## config.mk

```make
export PLATFORM = asap7
export DESIGN_NAME = llm_data_arb
export DESIGN_NICKNAME = d
export VERILOG_FILES = /design/src/rtl/llm_data_arb.sv
export SDC_FILE = /design/constraint.sdc
export NUM_CORES = 1
export LEC_CHECK = 0
export BUFFER_PORTS_ARGS = -buffer_cell BUFx3_ASAP7_75t_R
export CELL_PAD_IN_SITES_DETAIL_PLACEMENT = 2
export CELL_PAD_IN_SITES_GLOBAL_PLACEMENT = 2
export CORE_MARGIN = 1.5
export CORE_UTILIZATION = 28
export CORNER = BC
export DETAILED_ROUTE_END_ITERATION = 16
export GPL_ROUTABILITY_DRIVEN = 0
export PLACE_DENSITY_LB_ADDON = 0.2
export RECOVER_POWER = 50
export SLEW_MARGIN = 0
export SYNTH_ARGS = -nofsm -noshare
export SYNTH_HDL_FRONTEND = slang
export SYNTH_SLANG_ARGS = --single-unit
```

## constraint.sdc

```tcl
# times in ps, capacitances in fF
create_clock -name clk -period 180 [get_ports clk]
set_input_delay 27 -clock clk [delete_from_list [all_inputs] [get_ports clk]]
set_output_delay 27 -clock clk [all_outputs]
set_load 1 [all_outputs]
```

## src/rtl/llm_data_arb.sv

```systemverilog
// Single-port command arbiter for the data-control datapath: snoop > demand > prefetch
// with anti-starvation promotion. Optional BUSY watchdog selected at build time.
module llm_data_arb #(
  parameter int ADDR_W       = 48,
  parameter int PRIO_W       = 2,
  parameter int STARVE_LIMIT = 8,
  parameter int TIMEOUT_CYC  = 1024
) (
  input  logic              clk,
  input  logic              rst_n,
  input  logic              pf_en,
  input  logic              snp_valid,
  input  logic [ADDR_W-1:0] snp_addr,
  output logic              snp_ready,
  input  logic              dmd_valid,
  input  logic [ADDR_W-1:0] dmd_addr,
  input  logic [PRIO_W-1:0] dmd_prio,
  output logic              dmd_ready,
  input  logic              pf_valid,
  input  logic [ADDR_W-1:0] pf_addr,
  output logic              pf_ready,
  output logic              dc_valid,
  output logic [ADDR_W-1:0] dc_addr,
  output logic [1:0]        dc_src,
  output logic [PRIO_W-1:0] dc_prio,
  input  logic              dc_ready,
  input  logic              dc_done,
  output logic              arb_busy,
  output logic              arb_timeout
);

  typedef enum logic [1:0] {IDLE, GRANT, BUSY} state_t;

  localparam int SW = $clog2(STARVE_LIMIT + 1);
  localparam logic [SW-1:0] STARVE_MAX = SW'(STARVE_LIMIT);

  localparam logic [1:0] SRC_NONE = 2'b00;
  localparam logic [1:0] SRC_SNP  = 2'b01;
  localparam logic [1:0] SRC_DMD  = 2'b10;
  localparam logic [1:0] SRC_PF   = 2'b11;

  state_t state, state_nxt;
  logic [SW-1:0] dmd_starve, pf_starve;
  logic pf_cand;
  logic win_snp, win_dmd, win_pf, any_win;
  logic timeout_hit;

  // A starved demand outranks everything; a starved prefetch only jumps over demand.
  always_comb begin
    pf_cand = pf_valid && pf_en;
    win_snp = 1'b0;
    win_dmd = 1'b0;
    win_pf  = 1'b0;
    if (dmd_valid && (dmd_starve == STARVE_MAX))
      win_dmd = 1'b1;
    else if (snp_valid)
      win_snp = 1'b1;
    else if (pf_cand && (pf_starve == STARVE_MAX))
      win_pf = 1'b1;
    else if (dmd_valid)
      win_dmd = 1'b1;
    else if (pf_cand)
      win_pf = 1'b1;
    any_win = win_snp || win_dmd || win_pf;
  end

  always_ff @(posedge clk or negedge rst_n) begin
    if (!rst_n) state <= IDLE;
    else        state <= state_nxt;
  end

  always_comb begin
    state_nxt = state;
    case (state)
      IDLE:    if (any_win) state_nxt = GRANT;
      GRANT:   if (dc_ready) state_nxt = BUSY;
      BUSY:    if (dc_done || timeout_hit) state_nxt = IDLE;
      default: state_nxt = IDLE;
    endcase
  end

  // Ready pulses are gated by rst_n so no accept is seen while reset is held.
  always_comb begin
    snp_ready = rst_n && (state == IDLE) && win_snp;
    dmd_ready = rst_n && (state == IDLE) && win_dmd;
    pf_ready  = rst_n && (state == IDLE) && win_pf;
    dc_valid  = (state == GRANT);
    arb_busy  = (state != IDLE);
  end

  always_ff @(posedge clk or negedge rst_n) begin
    if (!rst_n) begin
      dc_addr <= '0;
      dc_src  <= SRC_NONE;
      dc_prio <= '0;
    end else if (state == IDLE) begin
      if (win_snp) begin
        dc_addr <= snp_addr;
        dc_src  <= SRC_SNP;
        dc_prio <= '0;
      end else if (win_dmd) begin
        dc_addr <= dmd_addr;
        dc_src  <= SRC_DMD;
        dc_prio <= dmd_prio;
      end else if (win_pf) begin
        dc_addr <= pf_addr;
        dc_src  <= SRC_PF;
        dc_prio <= '0;
      end
    end else if ((state == BUSY) && (state_nxt == IDLE)) begin
      dc_src <= SRC_NONE;
    end
  end

  always_ff @(posedge clk or negedge rst_n) begin
    if (!rst_n) begin
      dmd_starve <= '0;
      pf_starve  <= '0;
    end else begin
      if (state == IDLE) begin
        if (win_dmd)
          dmd_starve <= '0;
        else if (dmd_valid && (dmd_starve != STARVE_MAX))
          dmd_starve <= dmd_starve + 1'b1;
      end
      if (!pf_en)
        pf_starve <= '0;
      else if (state == IDLE) begin
        if (win_pf)
          pf_starve <= '0;
        else if (pf_cand && (pf_starve != STARVE_MAX))
          pf_starve <= pf_starve + 1'b1;
      end
    end
  end

`ifdef LLM_DATA_ARB_TIMEOUT_EN
  localparam int TW = $clog2(TIMEOUT_CYC + 1);

  logic [TW-1:0] to_cnt;
  logic          to_flag;

  // A dc_done arriving in the final watchdog cycle still counts as a normal completion.
  assign timeout_hit = (state == BUSY) && !dc_done && (to_cnt == TW'(TIMEOUT_CYC - 1));
  assign arb_timeout = to_flag;

  always_ff @(posedge clk or negedge rst_n) begin
    if (!rst_n) begin
      to_cnt  <= '0;
      to_flag <= 1'b0;
    end else begin
      if (state == GRANT)
        to_cnt <= '0;
      else if (state == BUSY)
        to_cnt <= to_cnt + 1'b1;
      if (timeout_hit)
        to_flag <= 1'b1;
    end
  end
`else
  assign timeout_hit = 1'b0;
  assign arb_timeout = 1'b0;
`endif

endmodule

```

### Yosys cells after proc, flatten, opt, wreduce, memory -nomap -nowiden

Cells that the tools add are included.

* $add $sub $neg: 2
* eq/ne operators: 9
* multiplexer cells: 32
* reduce and logical (&&, ||, !) cells: 22

Operators with widths (number)
* 48-bit two-way mux: 3
* 4-bit two-way mux: 6
* 2-bit two-way mux: 11
* 4-bit inequality test (second input constant): 3
* 1-bit two-way mux: 11
* 1-bit logical AND: 10
* 4-bit by 1-bit adder with 4-bit output (second input constant): 2
* 4-bit == test (second input constant): 2
* 2-bit AND reduction: 4
* 2-bit one-hot mux with 3 select lines: 1
* 2-bit nonzero test: 3
* 2-bit zero test: 2
* 3-bit by 1-bit inequality test with 1-bit output (second input constant): 1
* 3-bit nonzero test: 1
* 2-bit by 1-bit == test with 1-bit output (second input constant): 1
* 2-bit == test (second input constant): 1
* 1-bit logical OR: 2
* 2-bit by 1-bit inequality test with 1-bit output (second input constant): 1

* register bits: 62
* bits of input ports: 154
* output and inout bits: 58
* word-level logic and storage cells: 71

### Depth between registers and ports, before layout

Gate-level depths: netlist of the first run.

* word-level depth: 13
* depth in mapped cells: 8
* depth with buffers taken out: 6

### Least setup slack after synthesis of the first run

Ideal clock, no wire load.

* path kind: flip-flop to output port
* from: reg dmd_starve[0]
* to: out pf_ready
* data arrival time: 170.0 ps
* required time: 153.0 ps
* setup slack: -17.0 ps
* stages on the path, launching flop included: 8
* path buffers: 2
* path through: DFFASRHQNx1 -> BUFx6f -> AND3x1 -> AND3x1 -> BUFx3 -> OR4x2 -> INVx1 -> AND3x1

* longest elaborated chain between the ends: 4

Ends and longest elaborated chain
* start: declaration: RTL line 43 `logic [SW-1:0] dmd_starve, pf_starve;`
* start signal: assignment: RTL line 124 `dmd_starve <= dmd_starve + 1'b1;`
* 4-bit == test: RTL line 54 `if (dmd_valid && (dmd_starve == STARVE_MAX))`
* 1-bit logical AND: RTL line 54
* 1-bit two-way mux: RTL line 54
* 1-bit logical AND: RTL line 86 `pf_ready = rst_n && (state == IDLE) && win_pf;`
* end: declaration: RTL line 21 `output logic pf_ready,`

No other way between the ends.

### Worst setup path after layout of the first run

* from: reg pf_starve[1]
* to: out dmd_ready

* longest elaborated chain between the ends: 6

Ends and longest elaborated chain
* start: declaration: RTL line 43
* start signal: assignment: RTL line 132 `pf_starve <= pf_starve + 1'b1;`
* 4-bit == test: RTL line 58 `else if (pf_cand && (pf_starve == STARVE_MAX))`
* 1-bit logical AND: RTL line 58
* 1-bit two-way mux: RTL line 58
* 1-bit two-way mux: RTL line 56 `else if (snp_valid)`
* 1-bit two-way mux: RTL line 54
* 1-bit logical AND: RTL line 85 `dmd_ready = rst_n && (state == IDLE) && win_dmd;`
* end: declaration: RTL line 18 `output logic dmd_ready,`

No other way between the ends.

==> results, run 1 <==
- The first global-routing pass estimated roughly 4300 um of wire.
- The clock tree synthesis step divided the H-tree into 3 levels.
- The total global routing overflow is 0.
- The TritonCTS buffer count is 9.
- The stage delay of the slowest cell on the critical path is 52 ps.
- The endpoint identified for the worst register-to-register timing path is dc_addr[6].
- The biggest area contributor in the post-synthesis netlist is DFFASRHQNx1.
- The top cell type by area accounts for 30.2% of the synthesized area.
- The cell count of the worst reg-to-reg path is 7.
- The root cell of the clock tree is BUFx4.
- The final hold violation count is 0.
- Row generation in the floorplan step produced 61 rows.
- The average size of a mapped cell is 0.119 um^2.
- The run finished, with violations left.
- The power per cell area is between 30000 and 40000 nW/um^2.
- After synthesis, the cell types taking the most area are DFFASRHQNx1 (30%), AOI211x1 (11%), INVx1 (9.1%).
- The repair_antennas step left the layout with diodes totalling 0.
- The count of endpoints failing setup in the final report is 60.
- The die is 19.7 um tall.
- TritonCTS built the clock tree.
- The clock period minus worst slack is 233 ps.
- Yosys instantiated no cell more often than INVx1.
- The share of layout cells above drive strength 1 is a little over two fifths.
- The worst register-to-register path begins at pf_starve[1].
- IR analysis of the VDD net gives a maximum drop of 8.74 mV.
- Summed over all cells, the static leakage comes to 0.0696 uW.
- For this design, the slowest cell found on the critical path is DFFASRHQNx1.
- The number of distinct library cell variants in the gate-level netlist after synthesis is 33.
- The nature of the critical path endpoint is an output port.
- Setup repair after global routing could not meet its margin everywhere.
- The final cell utilization of the core is 42.0%.
- The register bit total from synthesis is a little over 60.
- In the synthesized netlist, the cells that appear most often are INVx1 (161), DFFASRHQNx1 (62), AND3x1 (56), OA21x2 (52), OR3x1 (50).
- The via density per instance is 6.78.
- The capture point of the critical path is dmd_ready.
- The combined global-route utilization of all metal layers is 8.74%.
- The worst path uses 129% of the clock period.
- The signal on the critical path passes through BUFx3 > AND5x2 > NOR2x2 > AO21x1 > AND3x1 > BUFx3.
- The pin count of the biggest net entering global routing is 89.
- During placement, the flow inserted port buffers numbering between 200 and 250.
- Counting every instance in the synthesized netlist gives ~650.
- For this run, the number of Yosys warnings is 1.
- The min-delay analysis places its worst path in the category primary input to asynchronous set/reset pin.
- The clock transition time at the flip-flop clock pins of the worst setup and hold paths is 16 ps.
- The floorplan step set the die width to 19.7 um.
- For this design, the sink count on the clock tree is 62.
- The tool flagged a number of max-cap violations equal to 0.
- The internal reg-to-reg setup slack is -27 ps.
- The required time reported for the critical path endpoint is 153 ps.
- The via count of the first global-routing pass is around 7900.
- Counting flops with an async set or reset pin after synthesis yields a share of between 90% and 100%.
- The area of the mapped netlist is 77.7 um^2.
- From synthesis to final layout, the design area changed by 48.1%.
- For this run, design rule violations remaining after detail routing come to 0.
- The data arrival time of the worst path is 206 ps.
- The number of nets in the final layout is ~1200.
- The core footprint is 274 um^2.
- In the synthesized netlist the dominant register cell turns out to be DFFASRHQNx1.
- The post-route setup TNS is -1248 ps.
- The startpoint kind of the worst setup timing path is a register.
- No sink is reached through more buffers than the 2 on the longest clock path.
- In this run the remaining antenna-violating nets after routing total 0.
- The critical path's most frequent cell is BUFx3.
- The max-slew violation count is 0.
- Clock skew on the completed layout was measured at ~3 ps.
- The worst setup path is of the register to output port kind.
- The maximum operating frequency is 4300 MHz.
- around 210 I/O pins were placed.
- Sequential elements use 30.2% of the synthesized area.
- Once routing completed, OpenROAD measured the worst setup slack at -52.7 ps.
- The clock insertion delay at the later pin of the skew report is 47 ps.
- The total number of vias is 7760.
- Counting the fill cells in the layout gives 1820.
- The final routed wire length divided by cell count is 2.50 um.
- The first-pass iteration count of the detailed router is 2.
- Summed over all layers, the routed wires come to ~2900 um.
- The relative max-transition margin is 47.5%.
- The largest fanout on the critical path is 4.
- In this run, the number of DRC markers left after iteration 0 of detailed routing was 110.
- The die footprint is 387 um^2.
- The slew at the pin closest to its max-slew limit is 168 ps.
- The effective utilization at floorplan is 28.4%.
- In this run the worst setup path begins at pf_starve[1].
- The placed wire-length estimate after detailed placement is 2110 um.
- The final reports fail on setup timing.
[worst min-delay path by stage]
| stage | start | endpoint | slack [ps] | cells past startpoint |
|---|---|---|---|---|
| CTS | dmd_prio[0] | dc_prio[0] | 0.5 | 3 |
| finish | rst_n | dc_addr[31] | 3 | 2 |
| detailed placement | rst_n | dc_addr[31] | 32 | 1 |
| floorplan | rst_n | dc_addr[0] | 10 | 0 |
| global placement | rst_n | dc_addr[35] | 31 | 1 |
| global route | snp_addr[1] | dc_addr[1] | 2 | 4 |
[power by group]
part / internal, uW / switching (uW) / leakage [uW] / total (uW)
combinational: 1090 / 1000 / 0.0608 / 2090
clock: 238 / 200 / 0.00148 / 438
sequential: 903 / 199 / 0.00737 / 1100
[registers in the layout, summed over array words and instances (netlist names)]
| register | flops |
|---|---|
| dc_prio | 2 |
| state | 2 |
| dc_src | 2 |
| dmd_starve | 4 |
| pf_starve | 4 |
| dc_addr | 48 |
[through the flow]
step                std cells  setup WS, ps  hold slack, ps  power [uW]  cell area [um^2]
floorplan                 713         -17.0            10.1        2280              80.5
finish                   1144         -52.7            3.17        3630               115
global placement         1046         -4.65            31.0        3090               104
detailed placement       1046         -10.3            31.7        3110               104
CTS                      1138         -54.3           0.460        3620               114
global route             1144         -62.0            1.69        3780               115
[timing repair]
item | in CTS | in global routing
hold endpoints to repair | 62 | 1
setup endpoints to repair | 53 | 62
setup buffers | 19 | 8
pin swaps | 4 | 20
cloned | 5 | 0
hold buffers | 52 | 1
resized for setup | 32 | 23
[routing by layer]
metal  wire [um]  vias up  global-route usage, %
M7             0        -                      0
M6             0        0                      0
M5           178        2                   3.42
M4           210      146                   2.64
M3          1340      398                   17.4
M2          1130     4314                   19.2
M1             -     2900                      -
[layout by cell type (no fill, tap or decap), types with 2 or more instances in the layout]
cell type / synthesis / layout
NAND2x1: 8 / 8
TIEHIx1: 1 / 62
AND2x4: 2 / 4
BUFx3: 3 / 258
BUFx4: 0 / 9
AO21x1: 10 / 9
AND3x1: 56 / 55
AO22x1: 6 / 4
INVx2: 1 / 2
AOI211x1: 48 / 48
AOI22x1: 48 / 48
INVx3: 0 / 3
OA21x2: 52 / 52
OAI21x1: 4 / 4
BUFx12f: 0 / 8
AND5x1: 3 / 2
AND5x2: 1 / 2
BUFx6f: 11 / 35
INVx1: 161 / 159
OA211x2: 2 / 2
BUFx2: 47 / 55
AOI21x1: 3 / 3
AND4x1: 2 / 2
NOR2x1: 7 / 7
BUFx4f: 2 / 2
BUFx12: 0 / 2
OR3x1: 50 / 50
AND2x2: 6 / 4
AO21x2: 1 / 2
AO22x2: 0 / 2
OR4x1: 49 / 49
DFFASRHQNx1: 62 / 62
[area by class of cell]
class / instances / area (um^2) / area share [%]
clock buffer: 14 / 1.71 / 1.48
clock inverter: 2 / 0.146 / 0.127
inverter: 162 / 7.14 / 6.21
multi-input combinational: 362 / 42.0 / 36.5
sequential: 62 / 23.5 / 20.4
tap: 122 / 3.56 / 3.09
tie: 63 / 2.76 / 2.39
timing repair buffer: 357 / 34.3 / 29.8
[logic make-up after synthesis]
logic type	after synthesis	synth area share, %
AO/OA/AOI/OAI	175	30.5
buffers and inverters	226	16.4
other	2	0.113
AND/OR/NAND/NOR	187	22.7
flip-flops	62	30.2
[critical path: cells and delay by family, from the launching register on]
family	cells	cell delay, ps
AOI/OAI and AO/OA	1	20
buffers and inverters	2	31
DFF	1	52
and+or+nand+nor	3	55
No activity file was read; power rests on OpenSTA's default activity.
==> inputs of run 2 (changes only) <==
--- a/config.mk
+++ b/config.mk
@@ -5,11 +5,13 @@
 export SDC_FILE = /design/constraint.sdc
 export NUM_CORES = 1
 export LEC_CHECK = 0
+export ABC_AREA = 1
+export ABC_CLOCK_PERIOD_IN_PS = 180
 export BUFFER_PORTS_ARGS = -buffer_cell BUFx3_ASAP7_75t_R
 export CELL_PAD_IN_SITES_DETAIL_PLACEMENT = 2
 export CELL_PAD_IN_SITES_GLOBAL_PLACEMENT = 2
 export CORE_MARGIN = 1.5
-export CORE_UTILIZATION = 28
+export CORE_UTILIZATION = 27
 export CORNER = BC
 export DETAILED_ROUTE_END_ITERATION = 16
 export GPL_ROUTABILITY_DRIVEN = 0
==> run 2 against run 1 <==
The flow still finishes with violations (setup timing); largest power group unchanged; design area is 8.3% lower; power is 6.2% higher; via count is 20% lower; clock skew is 1.2 ps higher; combinational power is 13% higher; synthesized cell count is 9.4% lower; synthesized area is 9.7% lower; critical path type unchanged; largest cell class unchanged.
==> results, run 2 <==
- The clock transition time at the flip-flop clock pins of the worst setup and hold paths is 17 ps (was 16 ps).
- The number of nets with antenna violations after routing is 0 (unchanged).
- Worst-path cell chain: NAND2x1 > NOR2x1 > BUFx3 > AOI21x1 > AND4x1 > BUFx3 (was BUFx3 > AND5x2 > NOR2x2 > AO21x1 > AND3x1 > BUFx3).
- The slew at the pin closest to its max-slew limit came to 139 ps (was 168 ps).
- The placement row count is 59 (was 61).
- The relative max-transition margin was 56.7% (was 47.5%).
- The area of the multi-input gates was 38.0 um^2 (was 42.0 um^2).
- The total power consumption of the routed design is 3850 uW (was 3630 uW).
- The final worst setup slack came to -40.8 ps (was -52.7 ps).
- The peak supply drop is 8.35 mV (was 8.74 mV).
- Biggest registers after layout: dc_addr: 48 flops, dmd_starve: 4 flops, pf_starve: 4 flops (unchanged).
- The register bit total from synthesis came to 62 (unchanged).
- The via density per instance was 5.76 (was 6.78).
- The placed wire-length estimate after detailed placement was 1870 um (was 2110 um).
- The final routed wire length divided by cell count is 2.16 um (was 2.50 um).
- The TritonCTS buffer count is 9 (unchanged).
- The share of layout cells above drive strength 1 is 48.0% (was 43.9%).
- The aggregate routed wire length is 2330 um (was 2860 um).
- The die footprint came to 366 um^2 (was 387 um^2).
- The number of diodes added for antenna fixing is 0 (unchanged).
- The final hold violation count is 0 (unchanged).
- The final cell utilization of the core was 41.2% (was 42.0%).
- The max-slew violation count is 0 (unchanged).
- The depth of the CTS H-tree is 3 (unchanged).
- The core footprint was 256 um^2 (was 274 um^2).
- The overall die height is 19.1 um (was 19.7 um).
- The I/O pin count is 212 (unchanged).
- The worst-case clock skew was 4.22 ps (was 3.00 ps).
- The x dimension of the die is 19.1 um (was 19.7 um).
- The dominant register cell in the synthesized netlist is DFFASRHQNx1 (unchanged).
- The placed standard-cell area is 97.4 um^2 (was 104 um^2).
- The critical path's most frequent cell is BUFx3 (unchanged).
- Failing checks: setup timing (unchanged).
- The clock sink count is 62 (unchanged).
- The number of flip-flops in the largest register is 48 (unchanged).
- The required time reported for the critical path endpoint is 153 ps (about the same).
- The data arrival time of the worst path was 194 ps (was 206 ps).
- The count of input and output buffers is 210 (unchanged).
- The number of fill cells in the layout came to 1753 (was 1820).
- The most common cell after layout, fill and taps aside is BUFx3 (unchanged).
- The area of the mapped netlist is 70.2 um^2 (was 77.7 um^2).
- The area share of the largest cell type after synthesis is 33.5% (was 30.2%).
- The total global routing overflow is 0 (unchanged).
- The number of nets in the final layout is 1109 (was 1171).
- The via count of the first global-routing pass is 6662 (was 7886).
- The largest fanout on the critical path was 2 (was 4).
- The maximum count of clock buffers along a single path was 2 (unchanged).
- The pin count of the biggest net entering global routing is 41 (was 89).
- The layout overhead on the synthesized area is 50.3% (was 48.1%).
- The share of async-settable or async-resettable flops after synthesis came to 100% (unchanged).
- The average size of a mapped cell is 0.119 um^2 (about the same).
- The path type of the worst setup path is register to output port (unchanged).
- The reported leakage power is 0.0620 uW (was 0.0696 uW).
- The wire length of the first global-routing pass is 3550 um (was 4290 um).
- The root cell of the clock tree is BUFx4 (unchanged).
- The max-cap check violation count came to 0 (unchanged).
- The final critical-path share of the clock period was 123% (was 129%).
- The worst hold slack came to 2.74 ps (was 3.17 ps).
- The clock period minus worst slack is 221 ps (was 233 ps).
- RSZ-0062 raised after global routing: true (unchanged).
- The combined flip-flop and latch cell area is 23.5 um^2 (unchanged).
- Outcome: complete, but fails checks (unchanged).
- The total number of vias is 6214 (was 7760).
- Ranking of synthesized cells by area: DFFASRHQNx1 (33%), AOI21x1 (25%), NAND2x1 (9.2%) (was DFFASRHQNx1 (30%), AOI211x1 (11%), INVx1 (9.1%)).
- The path class of the lowest-slack min-delay path is primary input to asynchronous set/reset pin (unchanged).
- The Yosys warning count is 1 (unchanged).
- The CTS tree is built (unchanged).
- The count of endpoints failing setup in the final report is 60 (unchanged).
- The count of routing violations after the opening detailed-route iteration is 56 (was 110).
- The slowest cell on the critical path is DFFASRHQNx1 (unchanged).
- The cell area after layout is 106 um^2 (was 115 um^2).
- The power per cell area is 36500 nW/um^2 (was 31500 nW/um^2).
- The stage delay of the slowest cell on the critical path came to 47 ps (was 52 ps).
- The combined global-route utilization of all metal layers was 7.64% (was 8.74%).
- The nature of the critical path endpoint is an output port (unchanged).
- The first-pass iteration count of the detailed router was 4 (was 2).
- The startpoint kind of the worst setup timing path is a register (unchanged).
- Commonest cells after routing, fill and taps aside: BUFx3 (243), AOI21x1 (149), INVx1 (118) (was BUFx3 (258), INVx1 (159), DFFASRHQNx1 (62), TIEHIx1 (62)).
- The detailed-route DRC error count is 0 (unchanged).
- The cell accounting for the most synthesized area is DFFASRHQNx1 (unchanged).
- The most numerous cell in the Yosys netlist is AOI21x1 (was INVx1).
- The proportion of synthesized chip area in sequential cells is 33.5% (was 30.2%).
- The register with the highest flop count is dc_addr (unchanged).
- The clock insertion delay at the later pin of the skew report is 48 ps (was 47 ps).
- The synthesized instance count is 591 (was 652).
- Most common library cells after synthesis: AOI21x1 (149), INVx1 (120), NAND2x1 (74), DFFASRHQNx1 (62), AND2x2 (58) (was INVx1 (161), DFFASRHQNx1 (62), AND3x1 (56), OA21x2 (52), OR3x1 (50)).
- The number of distinct library cell variants in the gate-level netlist after synthesis is 26 (was 33).
- The maximum operating frequency is 4530 MHz (was 4300 MHz).
- The effective utilization at floorplan is 27.4% (was 28.4%).
[run 2: changes by cell type after synthesis, moves of 49 or more]
cell	delta
AND2x2	+52
AOI21x1	+146
NAND2x1	+66
OA21x2	-51
OR3x1	-49
OR4x1	-49
[run 2: what timing repair did]
item / 4_1_cts / 5_1_grt
setup endpoints to repair: 54 / 63
setup buffers: 7 / 4
gates cloned: 0 / 4
hold endpoints to repair: 62 / 0
hold buffers: 52 / 0
pin swaps: 7 / 11
gates resized for setup: 11 / 11
[run 2: cell families after synthesis]
| family | count (synthesis) | share of synthesized area, % |
|---|---|---|
| xor gates and xnor gates | 3 | 0.685 |
| buffers and inverters | 155 | 12.6 |
| DFF | 62 | 33.5 |
| other | 2 | 0.125 |
| AOI/OAI and AO/OA | 163 | 26.8 |
| and+or+nand+nor | 206 | 26.3 |
[run 2: final cells by class]
class / instances / area share [%]
Clock buffer: 14 / 1.56
Timing Repair Buffer: 326 / 29.1
Multi-Input combinational cell: 372 / 36.0
Sequential cell: 62 / 22.3
Inverter: 121 / 5.05
Tap cell: 118 / 3.26
Clock inverter: 2 / 0.152
Tie cell: 63 / 2.61
[run 2: stage by stage]
stage	setup TNS [ps]	std cells	worst slack (ps)
floorplan	-487	652	-23.8
finish	-1930	1078	-40.8
global route	-2353	1078	-49.1
CTS	-2172	1072	-44.2
global placement	-309	998	-9.65
detailed placement	-645	998	-16.6
[run 2: layer usage]
| layer | up-vias | share of wire (%) | wire length, um | GRT usage (%) |
|---|---|---|---|---|
| M4 | 123 | 8.5 | 197 | 3.37 |
| M5 | 0 | 6.6 | 154 | 3.02 |
| M1 | 2461 | - | - | - |
| M7 | - | 0 | 0 | 0 |
| M3 | 289 | 48 | 1110 | 15.7 |
| M2 | 3341 | 37 | 860 | 15.3 |
| M6 | 0 | 0 | 0 | 0 |
[run 2: power by group]
part	internal, uW	leakage, uW	switching (uW)
clock	226	0.00142	201
combinational	1240	0.0532	1120
sequential	911	0.00740	152
total	2380	0.0620	1480
[run 2: path summary, 6_finish.rpt]
kind                               start          end  slack, ps  cells after the start
max                        dmd_starve[1]     pf_ready        -41                      6
min reg2reg                   dc_addr[3]   dc_addr[3]         49                      2
max in group asynchronous          rst_n   dc_addr[6]        125                      2
max reg2reg                dmd_starve[0]  dc_addr[37]        -40                      9
min                                rst_n    dc_src[0]          3                      2
min in group clk            snp_addr[46]  dc_addr[46]          4                      4
[run 2: critical path: cells and delay by family (launching register included)]
family                 cells  cell delay (ps)
AO/OA/AOI/OAI              1               11
buffers and inverters      2               31
flip-flops                 1               47
AND/OR/NAND/NOR            3               57
==> inputs of run 3 (changes only) <==
--- a/config.mk
+++ b/config.mk
@@ -15,7 +15,7 @@
 export CORNER = BC
 export DETAILED_ROUTE_END_ITERATION = 16
 export GPL_ROUTABILITY_DRIVEN = 0
-export PLACE_DENSITY_LB_ADDON = 0.2
+export PLACE_DENSITY = 0.85
 export RECOVER_POWER = 50
 export SLEW_MARGIN = 0
 export SYNTH_ARGS = -nofsm -noshare
==> run 3 against run 2 <==
The flow still finishes with violations (setup timing); sequential power is essentially flat; critical path depth grew 1; clock skew shrank 0.57 ps; power grew 1.7%; largest power group unchanged.
==> results, run 3 (synthesis results as in run 2) <==
- The placement row count is 59 (unchanged).
- The number of nets in the final layout was 1129 (was 1109).
- The max-cap check violation count is 0 (unchanged).
- Failing checks: setup timing (unchanged).
- The number of diodes added for antenna fixing is 0 (unchanged).
- The clock insertion delay at the later pin of the skew report was 47 ps (was 48 ps).
- The TritonCTS buffer count came to 9 (unchanged).
- RSZ-0062 raised after global routing: true (unchanged).
- The register with the highest flop count is dc_addr (unchanged).
- The first-pass iteration count of the detailed router is 3 (was 4).
- The worst hold slack is 2.80 ps (was 2.74 ps).
- The maximum operating frequency is 4550 MHz (was 4530 MHz).
- The relative max-transition margin is 32.6% (was 56.7%).
- The placed standard-cell area is 97.6 um^2 (was 97.4 um^2).
- The number of nets with antenna violations after routing came to 0 (unchanged).
- The detailed-route DRC error count is 0 (unchanged).
- The origin of the critical flop-to-flop path is dmd_starve[0] (unchanged).
- The worst min-delay path endpoint is dc_prio[1].
- The combined flip-flop and latch cell area came to 23.5 um^2 (unchanged).
- The depth of the CTS H-tree was 3 (unchanged).
- The placement-stage worst setup slack is -10.1 ps (was -16.6 ps).
- The most common cell after layout, fill and taps aside is BUFx3 (unchanged).
- The path class of the lowest-slack min-delay path is primary input to register (was primary input to asynchronous set/reset pin).
- The effective utilization at floorplan is 27.4% (unchanged).
- The via density per instance is 5.81 (was 5.76).
- The clock period minus worst slack is 220 ps (was 221 ps).
- The path type of the worst setup path was register to output port (unchanged).
- The data arrival time of the worst path was 193 ps (was 194 ps).
- The nature of the critical path endpoint is an output port (unchanged).
- The slowest cell on the critical path is DFFASRHQNx1 (unchanged).
- The cell area after layout is 108 um^2 (was 106 um^2).
- Outcome: complete, but fails checks (unchanged).
- The count of input and output buffers came to 210 (unchanged).
- The layout overhead on the synthesized area is 54.0% (was 50.3%).
- The max-slew violation count is 0 (unchanged).
- The area of the multi-input gates is 38.2 um^2 (was 38.0 um^2).
- The wire length of the first global-routing pass is 3650 um (was 3550 um).
- The final hold violation count is 0 (unchanged).
- The via count of the first global-routing pass came to 6703 (was 6662).
- The core footprint is 256 um^2 (unchanged).
- The startpoint identified for the worst hold timing path is dmd_prio[1].
- Biggest registers after layout: dc_addr: 48 flops, dmd_starve: 4 flops, pf_starve: 4 flops (unchanged).
- The internal reg-to-reg setup slack is -37 ps (was -40 ps).
- The cell count of the worst reg-to-reg path is 11 (was 9).
- The placed wire-length estimate after detailed placement came to 1840 um (was 1870 um).
- The power per cell area is 36200 nW/um^2 (was 36500 nW/um^2).
- The reported leakage power was 0.0647 uW (was 0.0620 uW).
- Along the worst hold path, the cell count comes to 3.
- The pin count of the biggest net entering global routing was 60 (was 41).
- The startpoint kind of the worst setup timing path is a register (unchanged).
- The total number of vias is 6368 (was 6214).
- The count of endpoints failing setup in the final report is 63 (was 60).
- The slew at the pin closest to its max-slew limit is 216 ps (was 139 ps).
- The number of flip-flops in the largest register was 48 (unchanged).
- The clock transition time at the flip-flop clock pins of the worst setup and hold paths is 17 ps (about the same).
- The final routed wire length divided by cell count is 2.23 um (was 2.16 um).
- The root cell of the clock tree is BUFx4 (unchanged).
- The final worst setup slack is -39.9 ps (was -40.8 ps).
- The total power consumption of the routed design is 3920 uW (was 3850 uW).
- The aggregate routed wire length is 2440 um (was 2330 um).
- The number of fill cells in the layout came to 1712 (was 1753).
- Commonest cells after routing, fill and taps aside: BUFx3 (251), AOI21x1 (149), INVx1 (117) (was BUFx3 (243), AOI21x1 (149), INVx1 (118)).
- The largest fanout on the critical path came to 3 (was 2).
- Worst-path cell chain: NAND2x1 > NOR2x1 > NAND2x2 > OAI21x1 > BUFx6f > AND3x1 > BUFx3 (was NAND2x1 > NOR2x1 > BUFx3 > AOI21x1 > AND4x1 > BUFx3).
- The endpoint of the lowest-slack register-to-register path is dc_addr[22] (was dc_addr[37]).
- The CTS tree is built (unchanged).
- The peak supply drop is 9.13 mV (was 8.35 mV).
- The combined global-route utilization of all metal layers came to 7.91% (was 7.64%).
- The total global routing overflow is 0 (unchanged).
- The die footprint is 366 um^2 (unchanged).
- The overall die height came to 19.1 um (unchanged).
- The required time reported for the critical path endpoint is 153 ps (about the same).
- The stage delay of the slowest cell on the critical path is 47 ps (about the same).
- The share of layout cells above drive strength 1 was 49.1% (was 48.0%).
- The maximum count of clock buffers along a single path came to 2 (unchanged).
- The count of routing violations after the opening detailed-route iteration was 66 (was 56).
- The I/O pin count is 212 (unchanged).
- The x dimension of the die came to 19.1 um (unchanged).
- The worst-case clock skew came to 3.65 ps (was 4.22 ps).
- The clock sink count is 62 (unchanged).
- The final cell utilization of the core was 42.2% (was 41.2%).
- The final critical-path share of the clock period is 122% (was 123%).
==> run 3: routing by layer <==
| layer | vias up | global-route usage [%] | wire length (um) |
|---|---|---|---|
| M1 | 2499 | - | - |
| M2 | 3420 | 15.1 | 838 |
| M3 | 300 | 17.0 | 1240 |
| M4 | 145 | 3.07 | 190 |
| M5 | 4 | 3.33 | 173 |
| M6 | 0 | 0 | 0 |
| M7 | - | 0 | 0 |
==> run 3: metrics by stage <==
| step | TNS (ps) | instances |
|---|---|---|
| after floorplan | -487 | 652 |
| after global placement | -127 | 1002 |
| after detailed placement | -399 | 1002 |
| after CTS | -1352 | 1080 |
| after global routing | -2109 | 1096 |
| final | -1626 | 1096 |
==> run 3: cell type report <==
class	count	area share, %
Timing Repair Buffer	346	30.9
Clock inverter	1	0.0674
Sequential cell	62	21.7
Tie cell	63	2.55
Clock buffer	13	1.31
Multi-Input combinational cell	372	35.3
Inverter	121	4.96
Tap cell	118	3.18
==> run 3: timing repair <==
action | CTS | global route
gates cloned | 2 | 4
setup buffers | 11 | 12
hold buffers | 51 | 2
endpoints found under the setup margin | 57 | 64
resized for setup | 30 | 27
pin swaps | 18 | 15
hold endpoints to repair | 53 | 4
==> run 3: power breakdown <==
part | internal (uW) | switching (uW) | total (uW)
Combinational | 1320 | 1160 | 2480
Sequential | 912 | 149 | 1060
Clock | 186 | 193 | 378
==> run 3: worst max path at each step <==
stage	start	endpoint	depth (start not counted)
after floorplan	dmd_starve[0]	snp_ready	8
after global placement	dmd_starve[1]	dc_addr[22]	9
after detailed placement	dmd_starve[1]	dc_addr[14]	9
after CTS	pf_starve[3]	dmd_ready	7
after global routing	dmd_starve[0]	dmd_ready	7
final	dmd_starve[0]	dmd_ready	7
==> run 3: worst max-delay path, delay by kind of cell (launching register included) <==
kind,cells,cell delay [ps]
simple gates,4,58
flops,1,47
buf+inv,2,28
compound gates,1,13
